<file path="config.mk">
export PLATFORM = ihp-sg13g2
export DESIGN_NAME = uart_receiver
export DESIGN_NICKNAME = d
export VERILOG_FILES = /design/src/rtl/uart_pkg.sv /design/src/rtl/uart_sync.sv /design/src/rtl/uart_receiver.sv
export SDC_FILE = /design/constraint.sdc
export NUM_CORES = 1
export LEC_CHECK = 0
export BUFFER_PORTS_ARGS = -buffer_cell sg13g2_buf_2
export CAP_MARGIN = 25
export CORE_UTILIZATION = 35
export CTS_CLUSTER_SIZE = 8
export DETAILED_ROUTE_END_ITERATION = 16
export GPL_TIMING_DRIVEN = 0
export PLACE_DENSITY = 0.54
export SLEW_MARGIN = 20
export SYNTH_ARGS = -nofsm -noshare
export SYNTH_HDL_FRONTEND = slang
export SYNTH_SLANG_ARGS = --single-unit
</file>
<file path="constraint.sdc">
create_clock -name clk -period 2.74 [get_ports clk]
set_input_delay 0.822 -clock clk [delete_from_list [all_inputs] [get_ports clk]]
set_output_delay 0.822 -clock clk [all_outputs]
set_load 0.01 [all_outputs]
</file>
<file path="src/rtl/uart_pkg.sv">
// Shared UART definitions: FSM encodings, frame format and default sizing.
// The transmitter also uses the frame constants, so both ends agree on line polarity.
package uart_pkg;

  // Default frame sizing
  localparam int unsigned DefaultDataBits  = 8;
  localparam int unsigned DefaultOversample = 16;

  // Frame format: the start bit pulls the line low and the stop bit returns it high.
  // The idle line level equals the stop level.
  localparam logic FrameStartBit = 1'b0;
  localparam logic FrameStopBit  = 1'b1;
  localparam logic LineIdle      = 1'b1;

  // Receiver FSM encodings
  localparam logic [2:0] StIdle  = 3'd0;
  localparam logic [2:0] StStart = 3'd1;
  localparam logic [2:0] StData  = 3'd2;
  localparam logic [2:0] StStop  = 3'd3;
  localparam logic [2:0] StBreak = 3'd4;

  // Counter width able to hold 0..n-1, never narrower than one bit
  function automatic int unsigned cnt_width(input int unsigned n);
    return (n > 1) ? $clog2(n) : 1;
  endfunction

endpackage

</file>
<file path="src/rtl/uart_sync.sv">
// Multi-flop synchroniser for an asynchronous single-bit input.
// Flops reset to the idle line level so a reset never fakes a start edge.
module uart_sync
  import uart_pkg::*;
#(
  parameter int unsigned Stages = 2
) (
  input  logic clk_i,
  input  logic rst_i,
  input  logic d_i,
  output logic q_o
);

  logic [Stages-1:0] sync_q;

  if (Stages == 1) begin : g_one
    // Single flop: capture the input directly
    always_ff @(posedge clk_i or posedge rst_i) begin
      if (rst_i) begin
        sync_q <= LineIdle;
      end else begin
        sync_q <= d_i;
      end
    end
  end else begin : g_chain
    // Shift the input through the chain, oldest sample at the top
    always_ff @(posedge clk_i or posedge rst_i) begin
      if (rst_i) begin
        sync_q <= {Stages{LineIdle}};
      end else begin
        sync_q <= {sync_q[Stages-2:0], d_i};
      end
    end
  end

  assign q_o = sync_q[Stages-1];

endmodule

</file>
<file path="src/rtl/uart_receiver.sv">
// 8N1-style UART receiver: oversampled start detection, mid-bit data sampling,
// one-cycle done / framing-error pulses, and break handling so a held-low
// line cannot retrigger frames.
module uart_receiver
  import uart_pkg::*;
#(
  parameter int unsigned DATA_BITS   = DefaultDataBits,
  // Must be even and at least 4
  parameter int unsigned OVERSAMPLE  = DefaultOversample,
  parameter int unsigned SYNC_STAGES = 2
) (
  input  logic                 clk,
  input  logic                 rst,
  input  logic                 rx,
  input  logic                 rx_enb,
  output logic [DATA_BITS-1:0] rx_data_out,
  output logic                 rx_done,
  output logic                 rx_busy,
  output logic                 rx_frame_err
);

  localparam int unsigned TickW = cnt_width(OVERSAMPLE);
  localparam int unsigned BitW  = cnt_width(DATA_BITS);

  // Start bit is re-checked half a bit after detection; data and stop bits a full bit apart
  localparam logic [TickW-1:0] TickMid  = TickW'(OVERSAMPLE / 2 - 1);
  localparam logic [TickW-1:0] TickLast = TickW'(OVERSAMPLE - 1);
  localparam logic [BitW-1:0]  BitLast  = BitW'(DATA_BITS - 1);

  logic                 rx_s;
  logic [2:0]           state_q, state_d;
  logic [TickW-1:0]     tick_q, tick_d;
  logic [BitW-1:0]      bit_q, bit_d;
  logic [DATA_BITS-1:0] shift_q, shift_d;
  logic [DATA_BITS-1:0] data_q, data_d;
  logic                 done_q, done_d;
  logic                 err_q, err_d;
  logic                 busy_q;

  uart_sync #(
    .Stages (SYNC_STAGES)
  ) u_rx_sync (
    .clk_i (clk),
    .rst_i (rst),
    .d_i   (rx),
    .q_o   (rx_s)
  );

  // Next-state logic: everything holds unless this cycle carries an oversample tick
  always_comb begin
    state_d = state_q;
    tick_d  = tick_q;
    bit_d   = bit_q;
    shift_d = shift_q;
    data_d  = data_q;
    done_d  = 1'b0;
    err_d   = 1'b0;

    if (rx_enb) begin
      case (state_q)
        StIdle: begin
          if (rx_s == FrameStartBit) begin
            state_d = StStart;
            tick_d  = '0;
          end
        end

        StStart: begin
          if (tick_q == TickMid) begin
            if (rx_s == FrameStartBit) begin
              state_d = StData;
              tick_d  = '0;
              bit_d   = '0;
            end else begin
              // Low pulse shorter than half a bit: treat as noise
              state_d = StIdle;
            end
          end else begin
            tick_d = tick_q + 1'b1;
          end
        end

        StData: begin
          if (tick_q == TickLast) begin
            // LSB arrives first, so shift in from the top
            shift_d = {rx_s, shift_q[DATA_BITS-1:1]};
            tick_d  = '0;
            if (bit_q == BitLast) begin
              state_d = StStop;
            end else begin
              bit_d = bit_q + 1'b1;
            end
          end else begin
            tick_d = tick_q + 1'b1;
          end
        end

        StStop: begin
          if (tick_q == TickLast) begin
            tick_d = '0;
            if (rx_s == FrameStopBit) begin
              // Leaving at mid stop bit leaves half a bit to catch a back-to-back start
              data_d  = shift_q;
              done_d  = 1'b1;
              state_d = StIdle;
            end else begin
              err_d   = 1'b1;
              state_d = StBreak;
            end
          end else begin
            tick_d = tick_q + 1'b1;
          end
        end

        StBreak: begin
          // Hold off until the line is released, otherwise a break would look like frames
          if (rx_s == LineIdle) begin
            state_d = StIdle;
          end
        end

        default: begin
          state_d = StIdle;
        end
      endcase
    end
  end

  // State and output registers; reset aborts any frame in progress
  always_ff @(posedge clk or posedge rst) begin
    if (rst) begin
      state_q <= StIdle;
      tick_q  <= '0;
      bit_q   <= '0;
      shift_q <= '0;
      data_q  <= '0;
      done_q  <= 1'b0;
      err_q   <= 1'b0;
      busy_q  <= 1'b0;
    end else begin
      state_q <= state_d;
      tick_q  <= tick_d;
      bit_q   <= bit_d;
      shift_q <= shift_d;
      data_q  <= data_d;
      done_q  <= done_d;
      err_q   <= err_d;
      busy_q  <= (state_d != StIdle);
    end
  end

  assign rx_data_out  = data_q;
  assign rx_done      = done_q;
  assign rx_busy      = busy_q;
  assign rx_frame_err = err_q;

endmodule

</file>
==> flow_metrics.env, run 1 <==
export IMPL_antenna_found_initial=0
export IMPL_vias=1011
export IMPL_top_layer_used="Metal4"
export IMPL_max_slew_margin=0.847
export IMPL_slew_viol_final=0
export IMPL_ys_seq_area_frac=0.592
export IMPL_placed_area_sq_mm=0.00277
export IMPL_switchingPower_mw=0.218
export IMPL_wl_metal2_mm=2.01
export IMPL_tightestPinTransition_ns=0.383
export IMPL_yosys_warnings=1
export IMPL_clock_sinks=31
export IMPL_worstPathMaxFanout=8
export IMPL_crit_path_end_kind="flop"
export IMPL_metal4_length_microns=42
export IMPL_drv_fanout=0
export IMPL_rows=22
export IMPL_ir_drop_mv=2.87
export IMPL_globalplace_congestion=0.447
export IMPL_synthTopCellsByCount="dfrbpq_1, mux2_1, nor2_1"
export IMPL_instances_no_fill=161
export IMPL_yosysMostFrequentCell="dfrbpq_1"
export IMPL_wl_per_cell_microns=23.5
export IMPL_syn_area_sq_mm=0.00257
export IMPL_ctsHtreeMaxLevel=3
export IMPL_fin_crit_ns=1.78
export IMPL_synth_area_top_cells="dfrbpq_1, mux2_1, o21ai_1, nor2_1, a21oi_1"
export IMPL_worstSetupPathType="input pin to flop"
export IMPL_cts_tree="built"
export IMPL_coreArea_sq_mm=0.00707
export IMPL_stdcell_area_sq_mm=0.00290
export IMPL_synthFlopType="dfrbpq_1"
export IMPL_worst_setup_path_start_kind="input pin"
export IMPL_drt_iter0_drc=23
export IMPL_postCtsResizedCells=0
export IMPL_ios=15
export IMPL_fmax_mhz=563
export IMPL_power_mw=1.08
export IMPL_antenna_cells=0
export IMPL_synth_cell_type_count=25
export IMPL_seq_power_share=0.655
export IMPL_cap_violations=0
export IMPL_slowest_delay_ns=0.26
export IMPL_path_cells="buf_2, nand3b_1, nor4_2, buf_8, buf_1, mux2_1"
export IMPL_io_buffers=14
export IMPL_first_pass_iters=4
export IMPL_grtUsageTotal=0.0400
export IMPL_synth_seq_cells=31
export IMPL_synth_fp_nets=131
export IMPL_taps=0
export IMPL_ant_nets=0
export IMPL_fillers=434
export IMPL_clk_pin_slew_ns=0.04
export IMPL_cts_buffers=9
export IMPL_synth_top_cell_area_share=0.592
export IMPL_die_w_microns=121
export IMPL_clk_latency_ns=0.22
export IMPL_grt_pass1_wl_mm=6.20
export IMPL_swShare=0.202
export IMPL_finClkSkew_ns=0.00713
export IMPL_dr_wl_metal3_mm=1.73
export IMPL_finalCritPeriodShare=0.649
export IMPL_clock_path_buffers=2
export IMPL_power_density_mw_per_mm2=372
export IMPL_min_path_type="flop to flop"
export IMPL_cts_setup_buffers=0
export IMPL_drt_vias_per_instance=6.28
export IMPL_avgSynthCellArea_sq_um=20.2
export IMPL_hold_viol=0
export IMPL_synth_top_cell_by_area="dfrbpq_1"
export IMPL_finalNetCount=166
export IMPL_wirelength_mm=3.78
export IMPL_required_ns=2.84
export IMPL_slowest_stage="nand3b_1"
export IMPL_clock_power_share=0.207
export IMPL_setup_violations_final=0
export IMPL_syn_to_final_growth_pct=13.1
export IMPL_status="completed"
export IMPL_start_util=0.363
export IMPL_grt_max_degree=9
export IMPL_cp_arrival_ns=1.88
export IMPL_grt_pass1_vias=1046
export IMPL_crit_family="simple AND/OR/NAND/NOR gates"
export IMPL_place_hpwl_mm=2.79
export IMPL_power_leakage_nw=273
export IMPL_fin_util=0.411
export IMPL_p_int_mw=0.862
export IMPL_hold_buffers=0
export IMPL_die_area_sq_mm=0.0145
export IMPL_root_buffer="buf_4"
export IMPL_die_h_microns=121
export IMPL_drc_errors=0
export IMPL_syn_inst=127
export IMPL_grt_ovfl_total=0
export IMPL_final_setup_tns_ns=0
export IMPL_rsz0062_at_grt="false"
export IMPL_dp_cells=151
export IMPL_comb_power_share=0.138
export IMPL_cp_num_buf_inv=3
export IMPL_drive_gt1_frac=0.180
## area by class of cell
type	count	area, sq um	area share
Timing Repair Buffer	24	200	0.0688
Clock buffer	9	131	0.0450
Multi-Input combinational cell	84	938	0.323
Clock inverter	1	5.44	0.00188
Sequential cell	31	1520	0.523
Inverter	8	43.5	0.0150
Buffer	4	65.3	0.0225
## cells by family (layout without fill, tap and decap cells)
family | Yosys count | count (layout) | share of synthesized area
AO/OA/AOI/OAI | 23 | 23 | 0.0883
flip-flops | 31 | 31 | 0.592
multiplexers | 15 | 15 | 0.106
buffers and inverters | 12 | 46 | 0.0424
AND/OR/NAND/NOR | 46 | 46 | 0.171
## cell usage in the layout (no fill, tap or decap), types with 4 or more instances in the layout
| cell type | synthesis | layout |
|---|---|---|
| dfrbpq_1 | 31 | 31 |
| mux2_1 | 15 | 15 |
| o21ai_1 | 9 | 9 |
| a22oi_1 | 4 | 4 |
| nand2b_1 | 5 | 5 |
| buf_1 | 0 | 10 |
| or2_1 | 5 | 5 |
| buf_2 | 2 | 16 |
| inv_1 | 8 | 9 |
| nor2_1 | 11 | 11 |
| buf_4 | 0 | 9 |
| nor3_1 | 4 | 4 |
| a21oi_1 | 8 | 8 |
## power by group through the flow
stage | sequential [mW] | clock [mW] | combinational (mW)
2_1_floorplan | 0.709 | 0 | 0.110
3_3_place_gp | 0.712 | 0 | 0.139
3_5_place_dp | 0.715 | 0 | 0.147
4_1_cts | 0.706 | 0.231 | 0.150
5_1_grt | 0.711 | 0.250 | 0.169
6_report | 0.707 | 0.224 | 0.149
## layer usage
| layer | global-route usage | vias up |
|---|---|---|
| Metal5 | 0 | - |
| Metal4 | 0 | 0 |
| Metal3 | 0.0649 | 11 |
| Metal2 | 0.0991 | 453 |
| Metal1 | - | 547 |
## registers in the layout (all words and copies together) (netlist names)
signal and flops:
tick_q 4, state_q 3, rx_data_out 8, rx_busy 1, rx_done 1, rx_frame_err 1
shift_q 8, bit_q 3, u_rx_sync.sync_q 2
## final timing paths
kind	from	endpoint	slack, ns	cells after the start
min in group asynchronous	rst	bit_q[2]$_DFFE_PP0P_	0.97	3
worst max-delay path	rx_enb	rx_data_out[7]$_DFFE_PP0P_	0.96	6
worst min-delay path	u_rx_sync.sync_q[0]$_DFF_PP1_	u_rx_sync.sync_q[1]$_DFF_PP1_	0.20	0
worst max register to register	state_q[1]$_DFF_PP0_	rx_data_out[7]$_DFFE_PP0P_	1.22	7
worst min register to register	u_rx_sync.sync_q[0]$_DFF_PP1_	u_rx_sync.sync_q[1]$_DFF_PP1_	0.20	0
max in group asynchronous	rst	rx_data_out[5]$_DFFE_PP0P_	1.47	4
## metrics by stage
step	setup slack (ns)	hold WS [ns]
global placement	0.898	0.185
floorplan	1.17	0.184
finish	0.963	0.195
global route	0.876	0.201
CTS	0.959	0.197
detailed placement	0.718	0.187
Note: power is estimated with default switching activity, not from simulation.
==> inputs of run 2 (changes only) <==
Settings changed: PLACE_DENSITY 0.54 to 0.56.
Clock period 2.74 ns to 1.4 ns, I/O delays scaled along.
==> flow_metrics.env, run 2 (same netlist as run 1, synthesis figures left out) <==
export IMPL_whs_ns=0.198
export IMPL_power_density_mw_per_mm2=722
export IMPL_grt_pass1_wl_mm=6.86
export IMPL_final_cell_mix="dfrbpq_1, buf_2, mux2_1"
export IMPL_first_pass_iters=4
export IMPL_die_w_microns=121
export IMPL_clk_latency_ns=0.22
export IMPL_max_slew_margin=0.842
export IMPL_vias=1058
export IMPL_finalNetCount=171
export IMPL_syn_to_final_growth_pct=15.3
export IMPL_crit_path_end_kind="flop"
export IMPL_root_buffer="buf_4"
export IMPL_grt_pass1_vias=1068
export IMPL_worstPathMaxFanout=8
export IMPL_grt_max_degree=9
export IMPL_required_ns=1.48
export IMPL_clk_pin_slew_ns=0.04
export IMPL_ant_nets=0
export IMPL_drt_iter0_drc=62
export IMPL_top_layer_used="Metal5"
export IMPL_drv_fanout=0
export IMPL_finalCritPeriodShare=0.939
export IMPL_clock_path_buffers=2
export IMPL_crit_family="simple AND/OR/NAND/NOR gates"
export IMPL_fmax_mhz=761
export IMPL_slew_viol_final=0
export IMPL_cp_arrival_ns=1.40
export IMPL_coreArea_sq_mm=0.00707
export IMPL_status="completed"
export IMPL_wl_metal2_mm=2.39
export IMPL_wl_per_cell_microns=25.1
export IMPL_worst_setup_path_start_kind="flop"
export IMPL_globalplace_congestion=0.454
export IMPL_hold_buffers=0
export IMPL_grtUsageTotal=0.0446
export IMPL_ios=15
export IMPL_die_h_microns=121
export IMPL_setup_violations_final=0
export IMPL_place_hpwl_mm=3.09
export IMPL_wirelength_mm=4.16
export IMPL_cp_num_buf_inv=2
export IMPL_tightestPinTransition_ns=0.397
export IMPL_grt_ovfl_total=0
export IMPL_drc_errors=0
export IMPL_cts_buffers=9
export IMPL_antenna_cells=0
export IMPL_rsz0062_at_grt="false"
export IMPL_min_path_type="flop to flop"
export IMPL_fin_crit_ns=1.31
export IMPL_hold_viol=0
export IMPL_path_cells="buf_2, buf_1, nand2b_1, nor4_1, a22oi_1, o21ai_1"
export IMPL_slowest_delay_ns=0.33
export IMPL_power_leakage_nw=270
export IMPL_drt_vias_per_instance=6.37
export IMPL_die_area_sq_mm=0.0145
export IMPL_power_mw=2.14
export IMPL_taps=0
export IMPL_clock_sinks=31
export IMPL_ir_drop_mv=3.72
export IMPL_cts_tree="built"
export IMPL_slowest_stage="nor4_1"
export IMPL_finClkSkew_ns=0.00360
export IMPL_cap_violations=0
export IMPL_dr_wl_metal3_mm=1.67
export IMPL_start_util=0.363
export IMPL_metal4_length_microns=70
export IMPL_rows=22
export IMPL_drive_gt1_frac=0.205
export IMPL_worstSetupPathType="flop to flop"
export IMPL_antenna_found_initial=0
export IMPL_io_buffers=14
export IMPL_ctsHtreeMaxLevel=3
export IMPL_final_common_cell="dfrbpq_1"
==> run 2: cell type report <==
class | instances | area, sq um
inverter | 8 | 43.5
sequential | 31 | 1520
buffer | 4 | 65.3
clock inverter | 1 | 5.44
clock buffer | 9 | 131
timing repair buffer | 29 | 256
multi-input combinational | 84 | 938
fill | 432 | 4110
==> run 2: per-stage QoR <==
step / utilization / instance area, sq um / worst slack, ns / TNS [ns] / instances
after floorplan: - / 2570 / 0.236 / 0 / 127
after global placement: 0.381 / 2690 / -0.0268 / -0.741 / 141
after detailed placement: 0.391 / 2770 / -0.242 / -3.30 / 151
after CTS: 0.418 / 2950 / 0.000000111 / 0 / 166
after global routing: 0.419 / 2960 / 0.0112 / 0 / 166
final: 0.419 / 2960 / 0.0857 / 0 / 166
==> run 2: worst paths after layout <==
path,cells past startpoint,start,end,slack [ns]
worst max-delay path,6,state_q[0]$_DFF_PP0_,tick_q[1]$_DFFE_PP0P_,0.09
worst min-delay path,0,u_rx_sync.sync_q[0]$_DFF_PP1_,u_rx_sync.sync_q[1]$_DFF_PP1_,0.20
worst max register to register,6,state_q[0]$_DFF_PP0_,tick_q[1]$_DFFE_PP0P_,0.09
worst min register to register,0,u_rx_sync.sync_q[0]$_DFF_PP1_,u_rx_sync.sync_q[1]$_DFF_PP1_,0.20
max in group asynchronous,4,rst,rx_done$_DFF_PP0_,0.53
min in group asynchronous,3,rst,u_rx_sync.sync_q[0]$_DFF_PP1_,0.56
==> run 2: power breakdown <==
part           total [mW]  switching, mW  internal, mW
registers            1.38         0.0517          1.33
logic               0.313          0.187         0.126
clock network       0.439          0.203         0.236
total                2.14          0.441          1.69
==> run 2: repair_timing <==
action / in CTS / in global routing
gates resized for setup: 0 / 3
setup buffers: 5 / 0
endpoints found under the hold margin: 0 / 0
setup endpoints to repair: 15 / 15
cloned: 0 / 0
pin swaps: 2 / 0
==> run 2: worst register-to-register path, stage by stage (launching register included) <==
cell and delay (ns):
dfrbpq_1 0.19, buf_2 0.08, buf_1 0.16, nand2b_1 0.12, nor4_1 0.33, a22oi_1 0.17, o21ai_1 0.12
==> run 2: routing by layer <==
metal   vias up  track usage
Metal1      559            -
Metal5        -            0
Metal4        2            0
Metal3       21       0.0641
Metal2      476        0.121
==> inputs of run 3 (changes only) <==
Settings changed: PLACE_DENSITY 0.56 to 0.54.
Clock period 1.4 ns to 1.3 ns, I/O delays scaled along.
==> flow_metrics.env, run 3 (same netlist as run 1, synthesis figures left out) <==
export IMPL_hold_viol=0
export IMPL_die_h_microns=121
export IMPL_comb_power_share=0.144
export IMPL_setup_violations_final=0
export IMPL_grt_pass1_wl_mm=6.34
export IMPL_clock_path_buffers=2
export IMPL_drc_errors=0
export IMPL_die_w_microns=121
export IMPL_clock_sinks=31
export IMPL_power_mw=2.30
export IMPL_tightestPinTransition_ns=0.255
export IMPL_taps=0
export IMPL_cap_violations=0
export IMPL_final_setup_tns_ns=0
export IMPL_grt_pass1_vias=1066
export IMPL_path_cells="buf_2, buf_2, nand3b_1, buf_4, nor3_2, buf_8, buf_2, mux2_1"
export IMPL_cts_tree="built"
export IMPL_p_int_mw=1.83
export IMPL_finalNetCount=171
export IMPL_ir_drop_mv=5.81
export IMPL_whs_ns=0.195
export IMPL_metal4_length_microns=38
export IMPL_stdcell_area_sq_mm=0.00298
export IMPL_first_pass_iters=4
export IMPL_worst_setup_path_start_kind="flop"
export IMPL_globalplace_congestion=0.447
export IMPL_status="completed"
export IMPL_power_leakage_nw=271
export IMPL_regArea_sq_mm=0.00152
export IMPL_io_buffers=14
export IMPL_multi_input_area_sq_um=949
export IMPL_ant_nets=0
export IMPL_finClkSkew_ns=0.00679
export IMPL_ios=15
export IMPL_switchingPower_mw=0.472
export IMPL_antenna_found_initial=0
export IMPL_final_common_cell="dfrbpq_1"
export IMPL_worstPathMaxFanout=8
export IMPL_clock_power_share=0.206
export IMPL_root_buffer="buf_4"
export IMPL_ctsHtreeMaxLevel=3
export IMPL_cts_buffers=9
export IMPL_seq_power_share=0.650
export IMPL_power_density_mw_per_mm2=773
export IMPL_worstSetupPathType="flop to flop"
export IMPL_wl_per_cell_microns=23.9
export IMPL_syn_to_final_growth_pct=16.0
export IMPL_max_slew_margin=0.898
export IMPL_min_path_type="flop to flop"
export IMPL_grt_max_degree=9
export IMPL_required_ns=1.40
export IMPL_place_hpwl_mm=2.79
export IMPL_fmax_mhz=812
export IMPL_die_area_sq_mm=0.0145
export IMPL_vias=1032
export IMPL_slew_viol_final=0
export IMPL_fillers=430
export IMPL_finalCritPeriodShare=0.948
export IMPL_start_util=0.363
export IMPL_final_cell_mix="dfrbpq_1, buf_2, mux2_1"
export IMPL_drt_vias_per_instance=6.22
export IMPL_drive_gt1_frac=0.217
export IMPL_slowest_delay_ns=0.18
export IMPL_rows=22
export IMPL_drv_fanout=0
export IMPL_cpMostUsedCell="buf_2"
export IMPL_antenna_cells=0
export IMPL_slowest_stage="dfrbpq_1"
export IMPL_placed_area_sq_mm=0.00277
export IMPL_fin_crit_ns=1.23
export IMPL_coreArea_sq_mm=0.00707
export IMPL_clk_latency_ns=0.22
export IMPL_grt_ovfl_total=0
export IMPL_wirelength_mm=3.96
export IMPL_wl_metal2_mm=2.12
export IMPL_dr_wl_metal3_mm=1.80
export IMPL_drt_iter0_drc=31
export IMPL_crit_path_end_kind="flop"
export IMPL_grtUsageTotal=0.0409
export IMPL_cp_arrival_ns=1.33
export IMPL_swShare=0.205
export IMPL_clk_pin_slew_ns=0.04
## run 3: cell types whose count changed in the layout (fill, tap and decap cells not counted)
cell      change
buf_2         -1
buf_4         +1
dfrbpq_1      -1
dfrbpq_2      +1
nor4_1        -1
nor4_2        +1
## run 3: power by group through the flow
stage | logic [mW] | registers (mW) | clock network (mW)
final | 0.332 | 1.49 | 0.473
after global routing | 0.372 | 1.50 | 0.528
after CTS | 0.324 | 1.49 | 0.488
after detailed placement | 0.310 | 1.51 | 0
after global placement | 0.293 | 1.50 | 0
after floorplan | 0.232 | 1.49 | 0
## run 3: worst paths after layout
check	start	endpoint	slack, ns	cells past startpoint
min in group asynchronous	rst	bit_q[2]$_DFFE_PP0P_	0.54	3
hold / removal	u_rx_sync.sync_q[0]$_DFF_PP1_	u_rx_sync.sync_q[1]$_DFF_PP1_	0.20	0
setup reg to reg	state_q[1]$_DFF_PP0_	shift_q[1]$_DFFE_PP0P_	0.07	8
setup / recovery	state_q[1]$_DFF_PP0_	shift_q[1]$_DFFE_PP0P_	0.07	8
hold reg to reg	u_rx_sync.sync_q[0]$_DFF_PP1_	u_rx_sync.sync_q[1]$_DFF_PP1_	0.20	0
max in group asynchronous	rst	rx_data_out[5]$_DFFE_PP0P_	0.46	4
## run 3: stage by stage
stage / worst slack (ns) / cells / utilization
after floorplan: 0.166 / 127 / -
after detailed placement: -0.290 / 151 / 0.391
after global routing: -0.0140 / 166 / 0.421
final: 0.0682 / 166 / 0.421
after global placement: -0.110 / 141 / 0.381
after CTS: 0.00487 / 166 / 0.418
## run 3: layout make-up
type / count / share of cell area
Buffer: 4 / 0.0220
Clock buffer: 9 / 0.0439
Clock inverter: 1 / 0.00183
Inverter: 8 / 0.0146
Multi-Input combinational cell: 84 / 0.319
Sequential cell: 31 / 0.511
Timing Repair Buffer: 29 / 0.0878
## run 3: layer usage
layer	up-vias	part of all wire	track usage
Metal3	8	0.45	0.0664
Metal4	0	0.0096	0
Metal2	468	0.54	0.101
Metal1	556	-	-
Metal5	-	0	0
## run 3: repair_timing
item,CTS,global route
hold buffers,0,0
pin swaps,2,1
gates resized for setup,2,4
setup endpoints to repair,15,20
gates cloned,0,0
setup buffers,5,0
## run 3: worst max-delay path: cells and delay by family, from the launching register on
family                 cells  cell delay (ns)
AND/OR/NAND/NOR            2             0.23
buffers and inverters      5             0.54
multiplexers               1             0.18
flip-flops                 1             0.18
